===== config.mk =====
export PLATFORM = asap7
export DESIGN_NAME = sram_wb_ctrl
export DESIGN_NICKNAME = d
export VERILOG_FILES = /design/src/rtl/sram_wb_ctrl_pkg.sv /design/src/rtl/sram_wb_ctrl.sv
export SDC_FILE = /design/constraint.sdc
export NUM_CORES = 1
export LEC_CHECK = 0
export BUFFER_PORTS_ARGS = -buffer_cell BUFx2_ASAP7_75t_R
export CAP_MARGIN = 20
export CORE_ASPECT_RATIO = 0.6
export CORE_MARGIN = 1.5
export CORE_UTILIZATION = 40
export CORNER = TC
export DETAILED_ROUTE_END_ITERATION = 7
export GPL_TIMING_DRIVEN = 0
export PLACE_DENSITY = 0.77
export SLEW_MARGIN = 30
export SYNTH_ARGS = -nofsm -noshare
export SYNTH_HDL_FRONTEND = slang
export SYNTH_SLANG_ARGS = --single-unit

===== constraint.sdc =====
# times in ps, capacitances in fF
create_clock -name clk -period 470 [get_ports clk]
set_input_delay 23.5 -clock clk [delete_from_list [all_inputs] [get_ports clk]]
set_output_delay 23.5 -clock clk [all_outputs]
set_load 2 [all_outputs]

===== src/rtl/sram_wb_ctrl_pkg.sv =====
`default_nettype none
// ============================================================================
// Module   : sram_wb_ctrl_pkg
// Purpose  : Shared constants and FSM state encoding for the external
//            asynchronous SRAM Wishbone controller.
// Revision : 1.0 - initial release
// ============================================================================
package sram_wb_ctrl_pkg;

  // Three-bit state codes; kept as plain constants so other blocks can decode them
  localparam logic [2:0] ST_IDLE   = 3'd0;
  localparam logic [2:0] ST_READ   = 3'd1;
  localparam logic [2:0] ST_WSETUP = 3'd2;
  localparam logic [2:0] ST_WPULSE = 3'd3;
  localparam logic [2:0] ST_WHOLD  = 3'd4;
  localparam logic [2:0] ST_ACK    = 3'd5;

  typedef enum logic [2:0] {
    S_IDLE   = ST_IDLE,
    S_READ   = ST_READ,
    S_WSETUP = ST_WSETUP,
    S_WPULSE = ST_WPULSE,
    S_WHOLD  = ST_WHOLD,
    S_ACK    = ST_ACK
  } state_e;

  // Top address nibble decoded by the interconnect for this slave (0x4xxxxxxx)
  localparam logic [3:0] SRAM_BASE = 4'h4;

  // Shortest legal OE / WE hold time in clock cycles
  localparam int MIN_WAIT = 1;

  // Larger of two integers, used to size the wait counter
  function automatic int max_int(input int a, input int b);
    return (a > b) ? a : b;
  endfunction

endpackage
`default_nettype wire


===== src/rtl/sram_wb_ctrl.sv =====
`default_nettype none
// ============================================================================
// Module   : sram_wb_ctrl
// Purpose  : Wishbone classic slave driving two 256Kx16 asynchronous SRAMs
//            as one 32-bit memory, with registered strobes and
//            programmable read / write wait states.
// Revision : 1.0 - initial release
// ============================================================================
module sram_wb_ctrl
  import sram_wb_ctrl_pkg::*;
#(
  parameter int ADR_WIDTH = 18,
  parameter int RD_WAIT   = 2,
  parameter int WR_WAIT   = 1
) (
  input  logic                 clk,
  input  logic                 rst,
  input  logic                 wb_cyc_i,
  input  logic                 wb_stb_i,
  input  logic                 wb_we_i,
  input  logic [31:0]          wb_adr_i,
  input  logic [3:0]           wb_sel_i,
  input  logic [31:0]          wb_dat_i,
  output logic [31:0]          wb_dat_o,
  output logic                 wb_ack_o,
  output logic [ADR_WIDTH-1:0] sram_adr,
  output logic [31:0]          sram_dat_o,
  input  logic [31:0]          sram_dat_i,
  output logic                 sram_dat_oe,
  output logic [1:0]           sram_ce_n,
  output logic                 sram_oe_n,
  output logic                 sram_we_n,
  output logic [1:0]           sram_ub_n,
  output logic [1:0]           sram_lb_n
);

  // Out-of-range wait settings are clamped up to the minimum legal value
  localparam int RD_EFF  = (RD_WAIT < MIN_WAIT) ? MIN_WAIT : RD_WAIT;
  localparam int WR_EFF  = (WR_WAIT < MIN_WAIT) ? MIN_WAIT : WR_WAIT;
  localparam int CNT_MAX = max_int(RD_EFF, WR_EFF);
  localparam int CNT_W   = $clog2(CNT_MAX + 1);
  localparam logic [CNT_W-1:0] RD_LOAD = CNT_W'(RD_EFF - 1);
  localparam logic [CNT_W-1:0] WR_LOAD = CNT_W'(WR_EFF - 1);

  state_e                 state_q, state_d;
  logic [CNT_W-1:0]       cnt_q, cnt_d;
  logic [ADR_WIDTH-1:0]   adr_q, adr_d;
  logic [31:0]            dat_o_q, dat_o_d;
  logic [31:0]            rdata_q, rdata_d;
  logic                   dat_oe_q, dat_oe_d;
  logic [1:0]             ce_n_q, ce_n_d;
  logic                   oe_n_q, oe_n_d;
  logic                   we_n_q, we_n_d;
  logic [1:0]             ub_n_q, ub_n_d;
  logic [1:0]             lb_n_q, lb_n_d;
  logic                   ack_q, ack_d;

  // Address bits outside the word window are intentionally ignored (aliasing)
  logic unused_adr;
  assign unused_adr = ^{wb_adr_i[31:ADR_WIDTH+2], wb_adr_i[1:0]};

  // Next-state and next-output logic; every strobe is decided one edge ahead
  always_comb begin
    state_d  = state_q;
    cnt_d    = cnt_q;
    adr_d    = adr_q;
    dat_o_d  = dat_o_q;
    rdata_d  = rdata_q;
    dat_oe_d = dat_oe_q;
    ce_n_d   = ce_n_q;
    oe_n_d   = oe_n_q;
    we_n_d   = we_n_q;
    ub_n_d   = ub_n_q;
    lb_n_d   = lb_n_q;
    ack_d    = 1'b0;
    case (state_q)
      S_IDLE: begin
        if (wb_cyc_i && wb_stb_i) begin
          adr_d  = wb_adr_i[ADR_WIDTH+1:2];
          ce_n_d = 2'b00;
          if (wb_we_i) begin
            state_d  = S_WSETUP;
            dat_oe_d = 1'b1;
            dat_o_d  = wb_dat_i;
            ub_n_d   = {~wb_sel_i[3], ~wb_sel_i[1]};
            lb_n_d   = {~wb_sel_i[2], ~wb_sel_i[0]};
          end else begin
            state_d = S_READ;
            oe_n_d  = 1'b0;
            ub_n_d  = 2'b00;
            lb_n_d  = 2'b00;
            cnt_d   = RD_LOAD;
          end
        end
      end
      S_READ: begin
        if (cnt_q == '0) begin
          state_d = S_ACK;
          rdata_d = sram_dat_i;
          ack_d   = wb_cyc_i;
          ce_n_d  = 2'b11;
          oe_n_d  = 1'b1;
          ub_n_d  = 2'b11;
          lb_n_d  = 2'b11;
        end else begin
          cnt_d = cnt_q - CNT_W'(1);
        end
      end
      S_WSETUP: begin
        state_d = S_WPULSE;
        we_n_d  = 1'b0;
        cnt_d   = WR_LOAD;
      end
      S_WPULSE: begin
        // The pulse always runs to full length even if the master gives up
        if (cnt_q == '0) begin
          state_d = S_WHOLD;
          we_n_d  = 1'b1;
        end else begin
          cnt_d = cnt_q - CNT_W'(1);
        end
      end
      S_WHOLD: begin
        state_d  = S_ACK;
        ack_d    = wb_cyc_i;
        dat_oe_d = 1'b0;
        ce_n_d   = 2'b11;
        ub_n_d   = 2'b11;
        lb_n_d   = 2'b11;
      end
      S_ACK: begin
        state_d = S_IDLE;
      end
      default: begin
        state_d  = S_IDLE;
        dat_oe_d = 1'b0;
        ce_n_d   = 2'b11;
        oe_n_d   = 1'b1;
        we_n_d   = 1'b1;
        ub_n_d   = 2'b11;
        lb_n_d   = 2'b11;
      end
    endcase
  end

  // State, counter and all registered outputs
  always_ff @(posedge clk) begin
    if (rst) begin
      state_q  <= S_IDLE;
      cnt_q    <= '0;
      adr_q    <= '0;
      dat_o_q  <= '0;
      rdata_q  <= '0;
      dat_oe_q <= 1'b0;
      ce_n_q   <= 2'b11;
      oe_n_q   <= 1'b1;
      we_n_q   <= 1'b1;
      ub_n_q   <= 2'b11;
      lb_n_q   <= 2'b11;
      ack_q    <= 1'b0;
    end else begin
      state_q  <= state_d;
      cnt_q    <= cnt_d;
      adr_q    <= adr_d;
      dat_o_q  <= dat_o_d;
      rdata_q  <= rdata_d;
      dat_oe_q <= dat_oe_d;
      ce_n_q   <= ce_n_d;
      oe_n_q   <= oe_n_d;
      we_n_q   <= we_n_d;
      ub_n_q   <= ub_n_d;
      lb_n_q   <= lb_n_d;
      ack_q    <= ack_d;
    end
  end

  assign wb_dat_o    = rdata_q;
  assign wb_ack_o    = ack_q;
  assign sram_adr    = adr_q;
  assign sram_dat_o  = dat_o_q;
  assign sram_dat_oe = dat_oe_q;
  assign sram_ce_n   = ce_n_q;
  assign sram_oe_n   = oe_n_q;
  assign sram_we_n   = we_n_q;
  assign sram_ub_n   = ub_n_q;
  assign sram_lb_n   = lb_n_q;

endmodule
`default_nettype wire


# [Yosys cells after proc, flatten, opt, wreduce, memory -nomap -nowiden]
# Cells that the tools add are included.
[totals] register_bits=97 inputBits=105 output_inout_bits=92 wordCells=78
[op_classes] n_addsub=1 n_eq_ne=11 mux=28 bitwise=8 reduce_logical=18
[ops] operator="case mux 2 bit (3 select lines)" n=4
[ops] operator="two-way mux 2 bit" n=10
[ops] operator="case mux 3 bit (5 select lines)" n=1
[ops] operator="!= test 2 bit (second input constant)" n=6
[ops] operator="AND reduction 3 bit" n=4
[ops] operator="OR reduction 4 bit" n=3
[ops] operator="two-way mux 3 bit" n=3
[ops] operator="NOT 1 bit" n=8
[ops] operator="AND reduction 4 bit" n=2
[ops] operator="equality test 3 x 2 -> 1 bit (second input constant)" n=2
[ops] operator="equality test 3 bit (second input constant)" n=2
[ops] operator="two-way mux 1 bit" n=6
[ops] operator="case mux 1 bit (3 select lines)" n=2
[ops] operator="AND reduction 2 bit" n=3
[ops] operator="case mux 1 bit (2 select lines)" n=2
[ops] operator="equality test 3 x 1 -> 1 bit (second input constant)" n=1
[ops] operator="zero test 3 bit" n=1
[ops] operator="nonzero test 3 bit" n=1
[ops] operator="OR reduction 3 bit" n=1
[ops] operator="zero test 2 bit" n=1
[ops] operator="OR reduction 2 bit" n=1
[ops] operator="subtractor 2 x 1 -> 2 bit (second input constant)" n=1
[ops] operator="logical AND 1 bit" n=1

# [Logic depth before layout (Yosys ltp)]
[logic_depth] word_depth=4 depth_mapped=6 depth_no_buf=4

# [Least setup slack after synthesis]
# Ideal clock, no wire load.
[synth_timing] path_type="flip-flop to flip-flop" from="reg cnt_q[0]" to="reg rdata_q[21] (netlist: wb_dat_o[21])" setup_ps=20.1 t_arrival_ps=211.0 t_required_ps=449.9 setup_slack_ps=238.9 stages_incl_launch_ff=7 cell_sequence="DFFHQNx1 > NAND2x1 > OR3x1 > BUFx3 > BUFx6f > NAND2x1 > OA211x2"
[synth_via] elab_chain_len=2
[synth_rtl] element="start, declared" line="sram_wb_ctrl.sv:46" rtl="logic [CNT_W-1:0] cnt_q, cnt_d;"
[synth_rtl] element="start signal, assigned" line="sram_wb_ctrl.sv:163" rtl="cnt_q <= cnt_d;"
[synth_rtl] element="zero test 2 bit" line="sram_wb_ctrl.sv:97" rtl="if (cnt_q == '0) begin"
[synth_rtl] element="AND reduction 2 bit (no line)"
[synth_rtl] element="end signal, assigned" line="sram_wb_ctrl.sv:166" rtl="rdata_q <= rdata_d;"
[synth_rtl] element="end, declared" line="sram_wb_ctrl.sv:49" rtl="logic [31:0] rdata_q, rdata_d;"
# Every way passes these cells.
# A chain may end at the register's enable or synchronous reset.

# [Worst setup path after layout]
[layout_timing] from="reg cnt_q[0]" to="reg rdata_q[8] (netlist: wb_dat_o[8])"
# The elaborated chain is that of the path after synthesis.

==> flow_summary.json <==
{
  "status": "completed",
  "reg2reg_slack_ps": 222,
  "grt_usage_pct": 8.36,
  "ctsHtreeMaxLevel": 3,
  "synth_nets": 563,
  "max_slew_margin_pct": 82.0,
  "postSynth.asyncResetShare_pct": 0,
  "pwr-share-seq_pct": 37.0,
  "cts_made_buffers": 9,
  "place_congestion": 0.542,
  "die_h_um": 12.4,
  "finalNetCount": 873,
  "synth_fa_ha_area_share_pct": 0.223,
  "clock_path_buffers": 2,
  "avgSynthCellArea_um2": 0.128,
  "setup_viol": 0,
  "synth-main-ff-cell": "DFFHQNx1",
  "worstMarginPinSlew_ps": 57.5,
  "wire_per_inst_um": 1.99,
  "m2Wirelength_um": 637,
  "synth_comb_area_leader": "compound AO/OA/AOI/OAI gates",
  "ioPinCount": 197,
  "yosys.cell_types.count": 27,
  "final.fill_count": 695,
  "ys_seq_area_share_pct": 47.7,
  "placed_area_um2": 73.9,
  "finalHoldViolations": 0,
  "grt_pass1_wl_um": 2510,
  "critPathCaptureType": "flip-flop",
  "pwr-share-clk_pct": 15.7,
  "fin_crit_ps": 248,
  "switching_share_pct": 34.2,
  "power_frac_comb_pct": 47.3,
  "drc": 0,
  "first_pass_iters": 4,
  "whs_path_depth": 3,
  "start_util_pct": 41.0,
  "syn2layout_area_growth_pct": 44.2,
  "static-leakage-power_nw": 80.9,
  "cts.reportedPaths.clkPinSlew_ps": 30,
  "cap_violations": 0,
  "whs_ps": 2.99,
  "cp_max_fo": 10,
  "power_mw": 1.08,
  "holdCritStartpoint": "wb_dat_i[7]",
  "period_share_pct": 52.7,
  "fin_tns_setup_ps": 0,
  "final_util_pct": 59.1,
  "num_vias": 5382,
  "grt_pass1_vias": 5159,
  "hp-class": "input pin to flip-flop",
  "core_area_um2": 143,
  "cts_root_buffer": "BUFx4",
  "dp_hpwl_um": 1210,
  "worstPathRequired_ps": 523,
  "finalMaxSlewViolations": 0,
  "syn_area_um2": 58.7,
  "synthXorXnorAreaFrac_pct": 0,
  "dr_wl_m3_um": 706,
  "grt_max_degree": 16,
  "io_buffers": 181,
  "skew_ps": 4.21,
  "cts_tree": "built",
  "layout-drive-gt1-share_pct": 59.0,
  "r2r_cells": 6,
  "final_antenna_net_count": 0,
  "die_w_um": 18.6,
  "path_class": "flip-flop to flip-flop",
  "yosys.area_share.simple_pct": 10.7,
  "antenna_cells": 0,
  "worstHoldEndpoint": "sram_dat_o[7]",
  "final_common_cell": "BUFx2",
  "dr_wl_m4_um": 223,
  "internal-power_mw": 0.712,
  "rsz0062_at_grt": "no",
  "max-vdd-ir-drop_mv": 4.78,
  "clock.fmax_ghz": 4.04,
  "powerDensity_nw_per_um2": 12800,
  "r2r-end": "wb_dat_o[8]",
  "netlist_instances": 458,
  "ys_ff_latch": 96,
  "post_cts_resized": 0,
  "cts_sinks": 96,
  "layout_common_cells": "BUFx2, INVx1, DFFHQNx1",
  "regToRegStartpoint": "cnt_q[0]",
  "netSwitchingPower_mw": 0.370,
  "ys.warnings.count": 1,
  "synth-compound-area-share_pct": 28.2,
  "final_area_um2": 84.7,
  "worstSetupStartpointType": "flip-flop",
  "routed_wl_um": 1670,
  "clk_latency_ps": 65,
  "rows": 34,
  "die-area_um2": 231,
  "viasPerCell": 6.41,
  "drt_iter0_drc": 183,
  "grt.overflow.total": 0,
  "worst_ep_arrival_time_ps": 301
}
-- worst max-delay path, stage by stage, from the launching register on --
cell,delay [ps]
DFFHQNx1,76
NAND2x1,21
OR3x1,36
BUFx3,30
BUFx6f,29
NAND2x1,13
OA211x2,28
-- cell usage after synthesis (all sizes together) (4+ instances only) --
cell type  number  share of area [%]
INV           100                7.4
DFFHQN         96                 48
OA211          84                 17
AO21           61                9.1
NAND2          39                5.9
BUF            37                5.8
AND2            7                1.0
AND3            6                1.1
AND4            4               0.70
OA21            4               0.70
OR2             4               0.60
OR3             4               0.60
-- state kept, by name (all words and copies together), names as in the netlist, 2 cells and up --
signal      cells
sram_ub_n       2
state_q         3
sram_dat_o     32
sram_lb_n       2
cnt_q           2
wb_dat_o       32
sram_adr       18
-- metal layers --
| metal | vias up | track usage (%) | part of all wire [%] |
|---|---|---|---|
| M7 | - | 0 | 0 |
| M6 | 0 | 0 | 0 |
| M5 | 0 | 2.69 | 5.9 |
| M4 | 103 | 4.36 | 13 |
| M3 | 432 | 15.1 | 42 |
| M2 | 2722 | 19.0 | 38 |
| M1 | 2125 | - | - |
-- final cells by class --
| type | instances | area, µm² | area share, % |
|---|---|---|---|
| Sequential cell | 96 | 28.0 | 33.1 |
| Tap cell | 68 | 1.98 | 2.34 |
| Inverter | 100 | 4.37 | 5.17 |
| Clock buffer | 12 | 2.00 | 2.36 |
| Multi-Input combinational cell | 225 | 22.9 | 27.1 |
| Clock inverter | 2 | 0.190 | 0.224 |
| Timing Repair Buffer | 299 | 21.8 | 25.7 |
| Buffer | 37 | 3.41 | 4.03 |
-- timing repair --
item	4_1_cts	5_1_grt
setup buffers	0	0
hold endpoints to repair	92	26
hold buffers	92	26
-- worst max-delay path by stage --
stage               startpoint  cells after the start           end
floorplan             cnt_q[0]                      6  wb_dat_o[21]
global route          cnt_q[0]                      6   wb_dat_o[6]
finish                cnt_q[0]                      6   wb_dat_o[8]
global placement      cnt_q[0]                      6  wb_dat_o[31]
detailed placement    cnt_q[0]                      6   wb_dat_o[6]
CTS                   cnt_q[0]                      6  wb_dat_o[22]
-- power groups by stage --
stage | Sequential (mW) | Combinational, mW | Clock (mW)
2_1_floorplan | 0.408 | 0.372 | 0
3_3_place_gp | 0.411 | 0.486 | 0
3_5_place_dp | 0.413 | 0.492 | 0
4_1_cts | 0.401 | 0.508 | 0.172
5_1_grt | 0.404 | 0.538 | 0.178
6_report | 0.401 | 0.512 | 0.170
-- kinds of logic (layout without fill, tap and decap cells) --
logic type,count (synthesis),count (layout)
AOI/OAI and AO/OA,156,156
DFF,96,96
and+or+nand+nor,68,68
buffers and inverters,137,450
adders and majority gates,1,1
-- stage by stage --
| stage | instances | setup slack (ps) |
|---|---|---|
| after global placement | 707 | 224 |
| after floorplan | 458 | 239 |
| final | 839 | 222 |
| after detailed placement | 707 | 223 |
| after CTS | 813 | 224 |
| after global routing | 839 | 215 |
Note: power is estimated with default switching activity, not from simulation.
